**src/rtl/fpga_cfg_pkg.sv**
```systemverilog
// ---------------------------------------------------------------------------
// fpga_cfg_pkg
// Shared constants and types for the fpga_row configuration loader.
//   BRB_BITS / BSB_BITS / LB_BITS : widths of the three select buses
//   CFG_BITS                      : total configuration frame payload in bits
//   NBYTES                        : data bytes per frame (payload rounded up)
//   SYNC_BYTE                     : frame start marker
//   state_t                       : loader FSM states
// ---------------------------------------------------------------------------
package fpga_cfg_pkg;

  localparam int BRB_BITS    = 180;  // 5 routing blocks x 36
  localparam int BSB_BITS    = 432;  // 4 switch blocks x 108
  localparam int LB_BITS     = 20;   // 4 logic blocks x 5
  localparam int CFG_BITS    = BRB_BITS + BSB_BITS + LB_BITS;
  localparam int NBYTES      = (CFG_BITS + 7) / 8;
  localparam int SHADOW_BITS = NBYTES * 8;
  localparam int CNT_W       = $clog2(NBYTES + 1);

  localparam logic [7:0] SYNC_BYTE = 8'hA5;

  typedef enum logic [1:0] {
    IDLE   = 2'd0,
    LOAD   = 2'd1,
    CHECK  = 2'd2,
    COMMIT = 2'd3
  } state_t;

endpackage

```
**src/rtl/fpga_config_loader.sv**
```systemverilog
// ---------------------------------------------------------------------------
// fpga_config_loader
// Writer side of the fpga_row configuration interface. Accepts a byte-serial
// frame (SYNC, NBYTES data bytes LSB-first, checksum byte), assembles it in a
// shadow register, and copies it to the select buses only when the checksum
// verifies, so the fabric never sees a partial configuration.
// Ports:
//   clk, rst            clock, asynchronous active-high reset
//   in_data/in_valid    byte stream input; in_ready is the accept side
//   abort               drop the frame in progress, back to IDLE
//   brbselect/bsbselect/lbselect  committed configuration slices
//   cfg_valid           outputs hold a committed configuration
//   cfg_done            one-cycle pulse per commit
//   cfg_error           sticky: last frame failed its checksum
//   busy                frame in progress
// ---------------------------------------------------------------------------
module fpga_config_loader
  import fpga_cfg_pkg::*;
(
  input  logic                clk,
  input  logic                rst,
  input  logic [7:0]          in_data,
  input  logic                in_valid,
  output logic                in_ready,
  input  logic                abort,
  output logic [BRB_BITS-1:0] brbselect,
  output logic [BSB_BITS-1:0] bsbselect,
  output logic [LB_BITS-1:0]  lbselect,
  output logic                cfg_valid,
  output logic                cfg_done,
  output logic                cfg_error,
  output logic                busy
);

  state_t                 state_reg, state_next;
  logic [SHADOW_BITS-1:0] shadow_reg;
  logic [CNT_W-1:0]       cnt_reg;
  logic [7:0]             sum_reg;
  logic [CFG_BITS-1:0]    cfg_reg;
  logic                   cfg_valid_reg;
  logic                   cfg_done_reg;
  logic                   cfg_error_reg;

  logic                   accept;
  logic                   last_data;
  logic                   sum_ok;
  logic                   do_commit;

  // Next-state and handshake decode
  always_comb begin
    state_next = state_reg;
    in_ready   = (state_reg != COMMIT);
    // abort wins over a same-cycle handshake: the byte is simply not taken
    accept     = in_valid && in_ready && !abort;
    last_data  = (cnt_reg == CNT_W'(NBYTES - 1));
    sum_ok     = (8'(sum_reg + in_data) == 8'h00);
    do_commit  = (state_reg == COMMIT) && !abort;

    if (abort) begin
      state_next = IDLE;
    end else begin
      case (state_reg)
        IDLE:    if (accept && (in_data == SYNC_BYTE)) state_next = LOAD;
        LOAD:    if (accept && last_data)              state_next = CHECK;
        CHECK:   if (accept)                           state_next = sum_ok ? COMMIT : IDLE;
        COMMIT:                                        state_next = IDLE;
        default:                                       state_next = IDLE;
      endcase
    end
  end

  always_ff @(posedge clk or posedge rst) begin
    if (rst) begin
      state_reg <= IDLE;
    end else begin
      state_reg <= state_next;
    end
  end

  // Frame assembly, checksum accumulation and output commit
  always_ff @(posedge clk or posedge rst) begin
    if (rst) begin
      shadow_reg    <= '0;
      cnt_reg       <= '0;
      sum_reg       <= '0;
      cfg_reg       <= '0;
      cfg_valid_reg <= 1'b0;
      cfg_done_reg  <= 1'b0;
      cfg_error_reg <= 1'b0;
    end else begin
      cfg_done_reg <= do_commit;

      if (do_commit) begin
        cfg_reg       <= shadow_reg[CFG_BITS-1:0];
        cfg_valid_reg <= 1'b1;
      end

      if (accept) begin
        case (state_reg)
          IDLE: begin
            if (in_data == SYNC_BYTE) begin
              cnt_reg       <= '0;
              sum_reg       <= '0;
              cfg_error_reg <= 1'b0;
            end
          end
          LOAD: begin
            // byte k lands at bits [8k+7:8k]
            shadow_reg[{cnt_reg, 3'b000} +: 8] <= in_data;
            cnt_reg <= cnt_reg + CNT_W'(1);
            sum_reg <= sum_reg + in_data;
          end
          CHECK: begin
            if (!sum_ok) cfg_error_reg <= 1'b1;
          end
          default: begin
          end
        endcase
      end
    end
  end

  assign brbselect = cfg_reg[BRB_BITS-1:0];
  assign bsbselect = cfg_reg[BRB_BITS+BSB_BITS-1:BRB_BITS];
  assign lbselect  = cfg_reg[CFG_BITS-1:BRB_BITS+BSB_BITS];
  assign cfg_valid = cfg_valid_reg;
  assign cfg_done  = cfg_done_reg;
  assign cfg_error = cfg_error_reg;
  assign busy      = (state_reg != IDLE);

endmodule

```
**config.mk**
```make
export PLATFORM = ihp-sg13g2
export DESIGN_NAME = fpga_config_loader
export DESIGN_NICKNAME = d
export VERILOG_FILES = /design/src/rtl/fpga_cfg_pkg.sv /design/src/rtl/fpga_config_loader.sv
export SDC_FILE = /design/constraint.sdc
export NUM_CORES = 2
export LEC_CHECK = 0
export ABC_AREA = 1
export BUFFER_PORTS_ARGS = -buffer_cell sg13g2_buf_1
export CAP_MARGIN = 20
export CORE_MARGIN = 20
export CORE_UTILIZATION = 30
export CTS_CLUSTER_SIZE = 5
export DETAILED_ROUTE_END_ITERATION = 8
export GPL_ROUTABILITY_DRIVEN = 1
export PLACE_DENSITY = 0.58
export SYNTH_ARGS = -nofsm -noshare
export SYNTH_HDL_FRONTEND = slang
export SYNTH_SLANG_ARGS = --single-unit
export TNS_END_PERCENT = 50
```
**constraint.sdc**
```tcl
create_clock -name clk -period 25.6 [get_ports clk]
set_input_delay 2.56 -clock clk [delete_from_list [all_inputs] [get_ports clk]]
set_output_delay 2.56 -clock clk [all_outputs]
set_load 0.02 [all_outputs]
```
==> results by group <==
Status
  • Status: finished, violations left
  • Failing checks: max-fanout violations

Min path
  • Min-Delay Path Depth: 2
  • Worst hold path type: reg2reg

Synth
  • Largest area contributor in the netlist: dfrbpq_1
  • Mapped Cells: a little over 4000
  • Library cells used by synthesis: 28
  • Mean Syn Cell Area: 22.15 um2
  • Cell Area, Synth: just over 0.09 mm2
  • Top FF cell, synth: dfrbpq_1
  • Share of the synthesized area in the top cell type: 68.35%
  • Dominant cells by area after synthesis: dfrbpq_1, mux2_1, o21ai_1, nand2_1, nor2_1
  • #FFs+latches synth: 1284
  • Synth Warn #: 1
  • Syn_nets: about 4200
  • Post-synthesis sequential area ratio: between 60% and 70%

Clock network
  • Clk pin slew, worst setup/hold paths: 20 ps
  • CTS Hold Bufs: 0
  • Clock Tree Root: buf_16
  • H-tree lvl count: 6
  • CTS Buffer Depth: 4
  • Worst skew pair latency: between 400 and 500 ps
  • Post_cts resized: 0
  • CTS tree: done
  • CTS Buf Count: 338
  • Clk sinks: 1284
  • Post-CTS Setup Repair Bufs: 0

Pwr
  • Comb pwr share: roughly a tenth
  • Power share of the clock group: roughly 42%
  • P_sw: between 1 and 1.5 mW
  • Power density over the cells: roughly 57 mW/mm2
  • Sequential power share: 47.9%
  • Leak Pwr: 12770 nW
  • Switching share of power: 20.74%
  • Int Pwr: 5.082 mW
  • Worst vdd ir: ~1500 uV

Floorplanning
  • Ports: about 650
  • Die width: around 590 um
  • Starting density of the core: a little under a third
  • Die Area: about 0.35 mm2
  • Core area: between 0.3 and 0.4 mm2
  • Num rows: around 150
  • # Taps: 0
  • Die H: between 500 and 600 um

Worst setup path
  • Max FO, Critical Path: 8
  • Worst R2R Path Depth: 12
  • Slowest stage cell, crit path: buf_1
  • Setup crit end kind: async pin
  • Critical path's largest stage delay: around 270 ps
  • Worst path required time: roughly 26000 ps
  • Worst path most repeated cell: buf_1
  • Kind of critical path: in2async
  • Critical path arrival: about 5200 ps
  • Cell Chain, Critical Path: buf_1 -> inv_1 -> buf_1 -> buf_1 -> buf_1 -> buf_1 -> buf_1 -> buf_1 -> buf_1 -> buf_1 -> buf_1 -> buf_1
  • Worst Setup Start Kind: primary input

Job
  • MaxCap Viol Count: 0

Layout
  • Fillers: ~18000
  • Most frequent cells in the layout: dfrbpq_1, buf_1, nand2_1
  • Layout net count: 5386
  • Commonest non-fill, non-tap cell in the layout: dfrbpq_1
  • Share of layout cells above drive strength 1: ~7%
  • N_diodes: 0
  • Area grow syn2layout: 22.64%
  • Post-layout util: 37.21%

GRT
  • Metal2 usage: between 10% and 20%
  • Largest net degree at the start of global routing: 17
  • Total global routing overflow: 0
  • Grt Metal3 use: 15.24%
  • Vias in the first global route: between 30000 and 40000
  • Grt Metal4 use: less than 1%
  • Antenna violations before repair: 2
  • Gr usage total: under 10%
  • Grt peak-use layer: Metal2
  • First-pass GRT wire length: approximately 330 mm

Timing
  • Worst slew margin: about two thirds
  • Setup violators final: 0
  • Tmin final: about 5000 ps
  • Max-slew violations: 0
  • Pins over their fanout limit: 1
  • RSZ-0062 raised after global routing: false
  • Final TNS setup: 0 ps
  • Part of the cycle the worst path needs: roughly 19%
  • Hold Fails Final Rpt: 0
  • Max Clock Skew: about 24 ps
  • Measured slew at the worst slew-check pin: between 700 and 800 ps
  • Hold WS: between 200 and 300 ps
  • Maximum clock rate: ~200 MHz

Routing
  • DRT iter0 DRCs: around 1900
  • Post-Route WL: approximately 240 mm
  • Via density: 6.503
  • First-pass DRT Iterations: 5
  • DRC violations left: 0
  • Routed len/inst: roughly 45 um
  • Via count: around 35000
  • Remaining antenna violation count: 0

Place
  • GPL Wtd Cong: 0.5595
  • # port buffers: around 650
  • Post-DP HPWL: roughly 190 mm
-- power by group through the flow --
| stage | clock network (mW) | logic (mW) | registers [mW] |
|---|---|---|---|
| 3_5_place_dp | 0 | 0.646 | 3.10 |
| 6_report | 2.71 | 0.636 | 3.08 |
| 2_1_floorplan | 0 | 0.279 | 3.33 |
| 5_1_grt | 2.79 | 0.699 | 3.10 |
| 4_1_cts | 2.71 | 0.649 | 3.08 |
| 3_3_place_gp | 0 | 0.641 | 3.10 |
-- cells in the mapped netlist (all sizes together) (11+ instances only) --
cell and count:
buf 316, mux2 535, nor2 287, o21ai 558, nor2b 11, dfrbpq 1284, inv 197, nand4 23
nand3 35, nor3 14, a21oi 190, nand2 675
-- critical path, delay by kind of cell --
kind / cells / cell delay, ps
buffers and inverters: 12 / 2630
-- final timing paths --
path                                       from               to  slack (ps)
worst max-delay path                        rst  shadow_reg[527]       20650
worst min-delay path            shadow_reg[383]     cfg_reg[383]         280
worst max register to register     state_reg[1]     cfg_reg[170]       22590
worst min register to register  shadow_reg[383]     cfg_reg[383]         280
max in group clk                          abort     cfg_reg[170]       20760
min in group asynchronous                   rst      cfg_reg[60]        2520
-- per-layer routing --
metal   share of wire, %  up-vias  wire, um
Metal5              0.42        -      1032
Metal4               2.4       59      5893
Metal3                48      647    117500
Metal2                49    16918    118700
Metal1                 -    17338         -
-- cell type report --
class / count / area, um2 / area share, %
clock inverter: 1 / 5.443 / 0.004823
clock buffer: 341 / 15470 / 13.70
multi-input combinational: 2357 / 24700 / 21.88
inverter: 197 / 1114 / 0.9871
timing repair buffer: 1196 / 8680 / 7.691
sequential: 1284 / 62900 / 55.73
-- stage by stage --
stage	instances	total power, mW	setup WS [ps]	instance area [um2]
after floorplan	4154	3.610	1351	92030
after global placement	5034	3.739	20230	97390
after detailed placement	5034	3.744	20150	97390
after CTS	5376	6.435	20710	112900
after global routing	5376	6.587	20450	112900
final	5376	6.428	20650	112900
-- logic make-up after synthesis --
logic type      share of synthesized area, %
buf+inv                                4.815
compound gates                         7.415
flops                                  68.35
xor+xnor                              0.1735
simple gates                           8.699
mux                                    10.55
Note: power is estimated with default switching activity, not from simulation.
